`src/rtl/uart_pkg.sv`:
```
// -----------------------------------------------------------------------------
// uart_pkg
// Shared definitions for the UART transmit arbiter slice.
//   UART_BYTE_W : width of one transmitted byte
//   arb_state_e : arbiter FSM state encoding (2 bits)
// -----------------------------------------------------------------------------
package uart_pkg;

    localparam int UART_BYTE_W = 8;

    typedef enum logic [1:0] {
        ST_ARB       = 2'd0,  // choose the next byte (or wait for the lock owner)
        ST_ISSUE     = 2'd1,  // start pulse to the transmitter
        ST_WAIT_BUSY = 2'd2,  // wait for the transmitter to acknowledge with busy
        ST_WAIT_IDLE = 2'd3   // wait for the frame to finish
    } arb_state_e;

endpackage

```
`src/rtl/uart_tx_arbiter_rr_pick.sv`:
```
// -----------------------------------------------------------------------------
// rr_pick
// Combinational round-robin selector.
//   req_i   : request vector, one bit per requester
//   ptr_i   : index that has highest priority when unlocked
//   lock_i  : when set only owner_i may be picked
//   owner_i : current packet owner
//   pick_o  : one-hot selected requester, zero when nothing selectable
//   idx_o   : index of pick_o (zero when pick_o is zero)
// -----------------------------------------------------------------------------
module rr_pick #(
    parameter int N_REQ = 4,
    parameter int IDX_W = 2
) (
    input  logic [N_REQ-1:0] req_i,
    input  logic [IDX_W-1:0] ptr_i,
    input  logic             lock_i,
    input  logic [IDX_W-1:0] owner_i,
    output logic [N_REQ-1:0] pick_o,
    output logic [IDX_W-1:0] idx_o
);

    always_comb begin
        // NOTE: defaults first so every path assigns both outputs; otherwise a latch is inferred.
        pick_o = '0;
        idx_o  = '0;
        if (lock_i) begin
            // A locked packet stalls everyone else until its owner continues.
            if (req_i[owner_i]) begin
                pick_o[owner_i] = 1'b1;
                idx_o           = owner_i;
            end
        end else begin
            // Scan from farthest to nearest so the last hit kept is the first
            // valid requester at or after ptr_i (modulo N_REQ).
            for (int k = N_REQ - 1; k >= 0; k--) begin
                if (req_i[(int'(ptr_i) + k) % N_REQ]) begin
                    pick_o = '0;
                    pick_o[(int'(ptr_i) + k) % N_REQ] = 1'b1;
                    idx_o  = IDX_W'((int'(ptr_i) + k) % N_REQ);
                end
            end
        end
    end

endmodule

```
`src/rtl/uart_tx_arbiter.sv`:
```
// -----------------------------------------------------------------------------
// uart_tx_arbiter
// Shares one byte-wide UART transmitter among N_REQ byte-stream requesters with
// round-robin arbitration and packet lock (a packet is never interleaved).
//   clk, rst_n   : clock, asynchronous active-low reset
//   i_req_valid  : requester r offers a byte
//   i_req_data   : byte of requester r in bits [8r+7:8r]
//   i_req_last   : offered byte closes its packet
//   o_req_ready  : byte of requester r taken this cycle (one-hot or zero)
//   o_grant      : one-hot current owner, zero when unowned
//   o_tx_data    : byte to the transmitter, stable from ISSUE to next accept
//   o_tx_start   : one-cycle start pulse to the transmitter
//   i_tx_busy    : transmitter busy flag
//   o_busy       : arbiter holds a byte or a packet lock
//   o_err        : sticky, transmitter never went busy after a start
// -----------------------------------------------------------------------------
module uart_tx_arbiter
    import uart_pkg::*;
#(
    parameter int N_REQ   = 4,
    parameter int BUSY_TO = 8
) (
    input  logic                         clk,
    input  logic                         rst_n,
    input  logic [N_REQ-1:0]             i_req_valid,
    input  logic [UART_BYTE_W*N_REQ-1:0] i_req_data,
    input  logic [N_REQ-1:0]             i_req_last,
    output logic [N_REQ-1:0]             o_req_ready,
    output logic [N_REQ-1:0]             o_grant,
    output logic [UART_BYTE_W-1:0]       o_tx_data,
    output logic                         o_tx_start,
    input  logic                         i_tx_busy,
    output logic                         o_busy,
    output logic                         o_err
);

    localparam int IDX_W = (N_REQ > 1) ? $clog2(N_REQ) : 1;
    localparam int CNT_W = $clog2(BUSY_TO + 1);
    localparam logic [N_REQ-1:0] ONE_HOT0 = N_REQ'(1);

    arb_state_e             state_q;
    logic [IDX_W-1:0]       owner_q;
    logic [IDX_W-1:0]       rr_ptr_q;
    logic                   lock_q;
    logic                   last_q;
    logic                   tx_start_q;
    logic                   err_q;
    logic [UART_BYTE_W-1:0] tx_data_q;
    logic [CNT_W-1:0]       cnt_q;

    logic [N_REQ-1:0]       pick;
    logic [IDX_W-1:0]       pick_idx;
    logic [IDX_W-1:0]       next_ptr;

    rr_pick #(
        .N_REQ (N_REQ),
        .IDX_W (IDX_W)
    ) u_rr_pick (
        .req_i   (i_req_valid),
        .ptr_i   (rr_ptr_q),
        .lock_i  (lock_q),
        .owner_i (owner_q),
        .pick_o  (pick),
        .idx_o   (pick_idx)
    );

    // Priority moves to the requester after the one just served, wrapping.
    assign next_ptr = (owner_q == IDX_W'(N_REQ - 1)) ? '0 : owner_q + IDX_W'(1);

    // Ready is combinational so a byte is taken in the same cycle it is chosen.
    assign o_req_ready = (state_q == ST_ARB) ? pick : '0;
    assign o_grant     = ((state_q != ST_ARB) || lock_q) ? (ONE_HOT0 << owner_q) : '0;
    assign o_busy      = (state_q != ST_ARB) || lock_q;
    assign o_tx_data   = tx_data_q;
    assign o_tx_start  = tx_start_q;
    assign o_err       = err_q;

    always_ff @(posedge clk or negedge rst_n) begin
        if (!rst_n) begin
            state_q    <= ST_ARB;
            owner_q    <= '0;
            rr_ptr_q   <= '0;
            lock_q     <= 1'b0;
            last_q     <= 1'b0;
            tx_start_q <= 1'b0;
            err_q      <= 1'b0;
            tx_data_q  <= '0;
            cnt_q      <= '0;
        end else begin
            // NOTE: non-blocking assignments only, so every register sees pre-edge values.
            tx_start_q <= 1'b0;
            case (state_q)
                ST_ARB: begin
                    if (|pick) begin
                        owner_q    <= pick_idx;
                        tx_data_q  <= i_req_data[32'(pick_idx) * UART_BYTE_W +: UART_BYTE_W];
                        last_q     <= i_req_last[pick_idx];
                        tx_start_q <= 1'b1;
                        state_q    <= ST_ISSUE;
                    end
                end
                ST_ISSUE: begin
                    cnt_q   <= '0;
                    state_q <= ST_WAIT_BUSY;
                end
                ST_WAIT_BUSY: begin
                    if (i_tx_busy) begin
                        state_q <= ST_WAIT_IDLE;
                    end else if (cnt_q == CNT_W'(BUSY_TO - 1)) begin
                        // Transmitter ignored the start: drop the packet, flag it.
                        err_q    <= 1'b1;
                        lock_q   <= 1'b0;
                        rr_ptr_q <= next_ptr;
                        state_q  <= ST_ARB;
                    end else begin
                        cnt_q <= cnt_q + CNT_W'(1);
                    end
                end
                ST_WAIT_IDLE: begin
                    if (!i_tx_busy) begin
                        state_q <= ST_ARB;
                        if (last_q) begin
                            lock_q   <= 1'b0;
                            rr_ptr_q <= next_ptr;
                        end else begin
                            lock_q   <= 1'b1;
                        end
                    end
                end
                default: state_q <= ST_ARB;
            endcase
        end
    end

endmodule

```
`config.mk`:
```
export PLATFORM = asap7
export DESIGN_NAME = uart_tx_arbiter
export DESIGN_NICKNAME = d
export VERILOG_FILES = /design/src/rtl/uart_pkg.sv /design/src/rtl/uart_tx_arbiter_rr_pick.sv /design/src/rtl/uart_tx_arbiter.sv
export SDC_FILE = /design/constraint.sdc
export NUM_CORES = 1
export LEC_CHECK = 0
export ABC_AREA = 1
export BUFFER_PORTS_ARGS = -buffer_cell BUFx2_ASAP7_75t_R
export CAP_MARGIN = 10
export CORE_ASPECT_RATIO = 1.25
export CORE_UTILIZATION = 47
export CORNER = BC
export DETAILED_ROUTE_END_ITERATION = 16
export HOLD_SLACK_MARGIN = 10.0
export PLACE_DENSITY = 0.8
export SYNTH_ARGS = -nofsm -noshare
export SYNTH_HDL_FRONTEND = slang
export SYNTH_SLANG_ARGS = --single-unit
```
`constraint.sdc`:
```
# times in ps, capacitances in fF
create_clock -name clk -period 760 [get_ports clk]
set_input_delay 114 -clock clk [delete_from_list [all_inputs] [get_ports clk]]
set_output_delay 114 -clock clk [all_outputs]
set_load 0.5 [all_outputs]
```
==> impl_metrics.tcl, run 1 <==
set metrics [dict create \
    tightest_slew_ps 195.5 \
    hold_path.class "register to register" \
    cts_setup_buffers 0 \
    pwr-share-clk_pct 4.1 \
    synthArstFlopShare_pct 100.0 \
    grt_use_total_pct 7.830 \
    syn_avg_cell_area_sq_um 0.1196 \
    synth_top_area_share_pct 22.71 \
    crit_type "register to primary output" \
    grt-ovfl-total 0 \
    grt_setup_unrepaired "no" \
    drt_iter0_drc 20 \
    endpoint_kind "primary output" \
    hold_buffers 0 \
    slew-limit-headroom_pct 38.89 \
    start_kind "register" \
    io_pins 62 \
    cts-root-buf "BUFx2" \
    switching_share_pct 55.94 \
    arrival_ps 333 \
    dr.pass1.iters 2 \
    regArea_sq_um 8.340 \
    die_area_sq_um 117.7 \
    initial_utilization_pct 48.26 \
    synthTopCellsByCount "NAND2x1, AOI21x1, INVx1" \
    gp_congestion 0.5471 \
    outcome "completed" \
    ant_nets 0 \
    comb_power_share_pct 75.1 \
    die_h_um 11.88 \
    p_leak_nw 23.01 \
    ys_seq_area_share_pct 22.71 \
    maxCapViolCount 0 \
    placed_area_sq_um 42.91 \
    core_area_sq_um 76.11 \
    required_ps 646 \
    post_drt_wl_per_cell_um 1.570 \
    synthCells 307 \
    routed-via-count 2692 \
    first_global_vias 2670 \
    avgViaCountPerCell 5.969 \
    clock-sinks 22 \
    synth_largest_area_cell "DFFASRHQNx1" \
    clock_latency_ps 36 \
    cts_resized 0 \
    hold_viol_final 0 \
    drc_errors 0 \
    switching_power_mw 0.2769 \
    clkTransAtPathRegs_ps 29 \
    die_w_um 9.906 \
    multi_input_area_sq_um 24.35 \
    num_rows 36 \
    internal_power_mw 0.2180 \
    synth-seq-cells 22 \
    min_period_ps 446.6 \
    routed_wirelength_um 708 \
    place_hpwl_um 604 \
    yosysWarnings 1 \
    clock_skew_ps 3.249 \
    p_per_area_nw_per_um2 11460 \
    vdd_drop_max_v 0.002800 \
    cts_buffers 3 \
    nets 423 \
    post-route-period-util_pct 58.76 \
    synth.most_common_cell "NAND2x1" \
    fillers 401 \
    synth_flop_cell "DFFASRHQNx1" \
    ys_types 27 \
    antenna_cells 0 \
    critPathMaxFanout 21 \
    tritoncts "done" \
    grt_max_degree 23 \
    clock.fmax_mhz 2239 \
    grt_pass1_wl_mm 1.215 \
    p_seq_share_pct 20.8 \
    finalSetupViolCount 0 \
    io_buffers 61 \
    finalMaxSlewViolations 0 \
    synth_area_sq_um 36.73 \
    tns_ps 0 \
    drive_gt1_share_pct 27.44 \
    clockBufferDepth 2 \
    final_area_sq_um 43.20 \
    cts.htree.levels 1 \
    areaGrowthSynthToFinish_pct 17.63 \
    synth_area_leaders "DFFASRHQNx1, AOI21x1, OAI21x1, NAND2x1, NAND3x1" \
]
==> metal layers <==
layer | share of wire (%) | vias to the layer above | routed length (um) | GRT usage (%)
M2 | 35 | 1420 | 247 | 16.11
M1 | - | 1109 | - | -
M4 | 10 | 23 | 74 | 3.376
M7 | 0 | - | 0 | 0
M3 | 52 | 140 | 367 | 17.18
M5 | 2.5 | 0 | 18 | 1.200
M6 | 0 | 0 | 0 | 0
==> worst paths after layout <==
kind / slack (ps) / start / end / cells past startpoint
max in group asynchronous: 660 / rst_n / cnt_q[3] / 1
max reg2reg: 347 / rr_ptr_q[0] / o_tx_data[4] / 11
max: 313 / rr_ptr_q[0] / o_req_ready[2] / 8
min reg2reg: 38 / o_err / o_err / 1
min in group asynchronous: 82 / rst_n / o_tx_data[6] / 1
min: 38 / o_err / o_err / 1
==> metrics by stage <==
step	hold slack, ps	power (mW)	setup slack, ps	utilization (%)	std cells
2_1_floorplan	35.90	0.4318	414.8	-	328
3_3_place_gp	37.16	0.4656	355.0	55.69	445
3_5_place_dp	37.29	0.4771	354.1	56.38	447
6_report	38.34	0.4949	313.4	56.76	451
5_1_grt	39.70	0.5172	302.8	56.76	451
4_1_cts	38.02	0.4968	316.0	56.76	451
==> cell type report <==
type / instances / area share, %
Timing Repair Buffer: 63 / 11.51
Inverter: 48 / 5.062
Clock buffer: 3 / 0.5062
Multi-Input combinational cell: 220 / 56.36
Tap cell: 72 / 4.860
Sequential cell: 22 / 19.30
Clock inverter: 1 / 0.1687
Tie cell: 22 / 2.227
==> sequential cells by signal (all words and copies together) (netlist names) <==
signal / count
lock_q: 1
o_tx_data: 8
rr_ptr_q: 2
state_q: 2
o_err: 1
o_tx_start: 1
last_q: 1
owner_q: 2
cnt_q: 4
==> worst max-delay path, stage by stage (launching register included) <==
cell and delay [ps]:
DFFASRHQNx1 124, INVx3 33, NAND2x1 33, AOI21x1 15, NOR2x2 22, OAI21x1 11, OAI21x1 22, AND2x2 18
BUFx2 12
==> placed cells by master, fill, tap and decap left out <==
master       instances
XOR2x2               1
OA211x2              2
INVx1               43
NOR2x2               6
AO21x1               7
NAND2x1             47
OR4x1                1
AOI21x1             46
BUFx2               64
NAND2x2              4
NAND3x1             22
OAI21x1             37
NOR2x1              22
AND2x2              13
AND3x1               3
OA21x2               5
DFFASRHQNx1         22
INVx2                4
BUFx12f              2
AO22x1               1
AOI211x1             2
TIEHIx1             22
AND2x4               1
INVx3                2
==> logic make-up (layout without fill, tap and decap cells) <==
logic type / after synthesis / after routing / synth area share (%)
simple gates: 119 / 119 / 34.50
compound gates: 100 / 100 / 31.36
buf+inv: 64 / 115 / 10.88
flops: 22 / 22 / 22.71
other cells: 1 / 22 / 0.1191
xor+xnor: 1 / 1 / 0.4367
==> power by group through the flow <==
stage | Combinational [mW] | Sequential (mW) | Clock [mW]
floorplan | 0.350 | 0.0814 | 0
global placement | 0.362 | 0.104 | 0
detailed placement | 0.373 | 0.105 | 0
CTS | 0.373 | 0.103 | 0.0204
global route | 0.391 | 0.105 | 0.0216
finish | 0.372 | 0.103 | 0.0202
Power figures use the tool's default switching activity.
==> run 2, diff against run 1 <==
==> constraint.sdc (replaced) <==
# times in ps, capacitances in fF
create_clock -name clk -period 448 [get_ports clk]
set_input_delay 67.2 -clock clk [delete_from_list [all_inputs] [get_ports clk]]
set_output_delay 67.2 -clock clk [all_outputs]
set_load 0.5 [all_outputs]
==> impl_metrics.tcl, run 2 (synthesis results as in run 1) <==
set metrics [dict create \
    outcome "completed" \
    crit_type "register to primary output" \
    cts.htree.levels 1 \
    grt_use_total_pct 8.181 \
    slew-limit-headroom_pct 42.39 \
    nets 425 \
    tritoncts "done" \
    die_h_um 11.88 \
    tightest_slew_ps 184.3 \
    min_period_ps 363.1 \
    cts_setup_buffers 0 \
    drt_iter0_drc 31 \
    vdd_drop_max_v 0.004189 \
    clkTransAtPathRegs_ps 30 \
    post_drt_wl_per_cell_um 1.653 \
    final_area_sq_um 43.20 \
    p_leak_nw 22.86 \
    endpoint_kind "primary output" \
    grt_pass1_wl_mm 1.267 \
    cp_common_cell "OAI21x1" \
    total_power_mw 0.8417 \
    crit_family "flip-flops" \
    hold_viol_final 0 \
    hold_path.class "primary input to asynchronous set/reset pin" \
    final_util_pct 56.76 \
    hold_buffers 0 \
    gp_congestion 0.5419 \
    tns_ps 0 \
    cts_resized 0 \
    path_depth 8 \
    layout_common_cells "BUFx2, NAND2x1, AOI21x1" \
    p_per_area_nw_per_um2 19480 \
    cp_cell_sequence "INVx3 -> NAND2x1 -> AOI21x1 -> NOR2x2 -> OAI21x1 -> OAI21x1 -> AND2x2 -> BUFx2" \
    drive_gt1_share_pct 27.82 \
    core_area_sq_um 76.11 \
    clockBufferDepth 2 \
    num_rows 36 \
    io_buffers 61 \
    finalMaxSlewViolations 0 \
    die_w_um 9.906 \
    areaGrowthSynthToFinish_pct 17.63 \
    r2r_cells 12 \
    place_hpwl_um 621.3 \
    final_common_cell "BUFx2" \
    placed_area_sq_um 42.91 \
    r2r_end "o_tx_data[6]" \
    ant_nets 0 \
    avgViaCountPerCell 6.024 \
    finalSetupViolCount 0 \
    grt_setup_unrepaired "no" \
    die_area_sq_um 117.7 \
    clock-sinks 22 \
    r2r-start "rr_ptr_q[0]" \
    critPathMaxFanout 13 \
    initial_utilization_pct 48.26 \
    io_pins 62 \
    arrival_ps 296 \
    slowest_delay_ps 93 \
    post-route-period-util_pct 81.05 \
    start_kind "register" \
    dr.pass1.iters 2 \
    maxCapViolCount 0 \
    cts-root-buf "BUFx2" \
    routed_wirelength_um 749 \
    reg2reg_slack_ps 91 \
    required_ps 381 \
    clock_skew_ps 3.206 \
    path_buf_inv 2 \
    cts_buffers 3 \
    drc_errors 0 \
    grt_max_degree 23 \
    antenna_cells 0 \
    endpoint "o_req_ready[2]" \
    grt-ovfl-total 0 \
    cp-startpoint "rr_ptr_q[0]" \
    largest_register_ff_count 8 \
    first_global_vias 2692 \
    routed-via-count 2729 \
    slowest_stage "DFFASRHQNx1" \
    clock.fmax_mhz 2754 \
    clock_latency_ps 36 \
]
[run 2: changes by cell type in the layout (fill, tap and decap cells not counted), sizes merged]
cell / before / now
BUF: 66 / 68
[run 2: how the worst min path moves through the flow]
stage	endpoint	depth (start not counted)	startpoint
after floorplan	o_err	1	o_err
after global placement	o_err	1	o_err
after detailed placement	o_err	1	o_err
after CTS	o_tx_data[6]	1	rst_n
after global routing	o_tx_data[4]	1	rst_n
final	o_tx_data[4]	1	rst_n
[run 2: power by group]
group	internal, mW	switching, mW
logic	0.239	0.401
registers	0.117	0.0495
clock network	0.0105	0.0247
total	0.367	0.475
[run 2: final cells by class]
class                           count  area (sq um)
Clock buffer                        3        0.2187
Clock inverter                      1       0.07290
Fill cell                         420         32.91
Inverter                           48         2.187
Multi-Input combinational cell    220         24.35
Sequential cell                    22         8.340
Tap cell                           72         2.100
Tie cell                           22        0.9623
Timing Repair Buffer               65         4.972
[run 2: metal layers]
layer | track usage (%) | part of all wire, % | vias up | wire (um)
M4 | 2.618 | 9.6 | 20 | 72
M7 | 0 | 0 | - | 0
M6 | 0 | 0 | 0 | 0
M2 | 18.30 | 37 | 1448 | 279
M1 | - | - | 1113 | -
M5 | 1.273 | 2.5 | 0 | 19
M3 | 17.37 | 50 | 148 | 378
[run 2: through the flow]
step	worst slack, ps	std cells	hold WS (ps)
2_1_floorplan	175.0	328	35.90
3_3_place_gp	102.6	448	37.04
3_5_place_dp	99.29	449	37.47
4_1_cts	86.28	453	36.85
5_1_grt	76.22	453	35.02
6_report	84.89	453	36.31
[run 2: worst reg2reg max path, stage delays in order, from the launching register on]
cell and delay [ps]:
DFFASRHQNx1 93, BUFx6f 37, NOR2x2 12, NAND2x1 13, NAND2x1 20, INVx1 12, NAND2x1 14, AOI21x1 10
OAI21x1 80, NAND3x1 19, AOI21x1 16, AOI21x1 10, NAND2x1 9
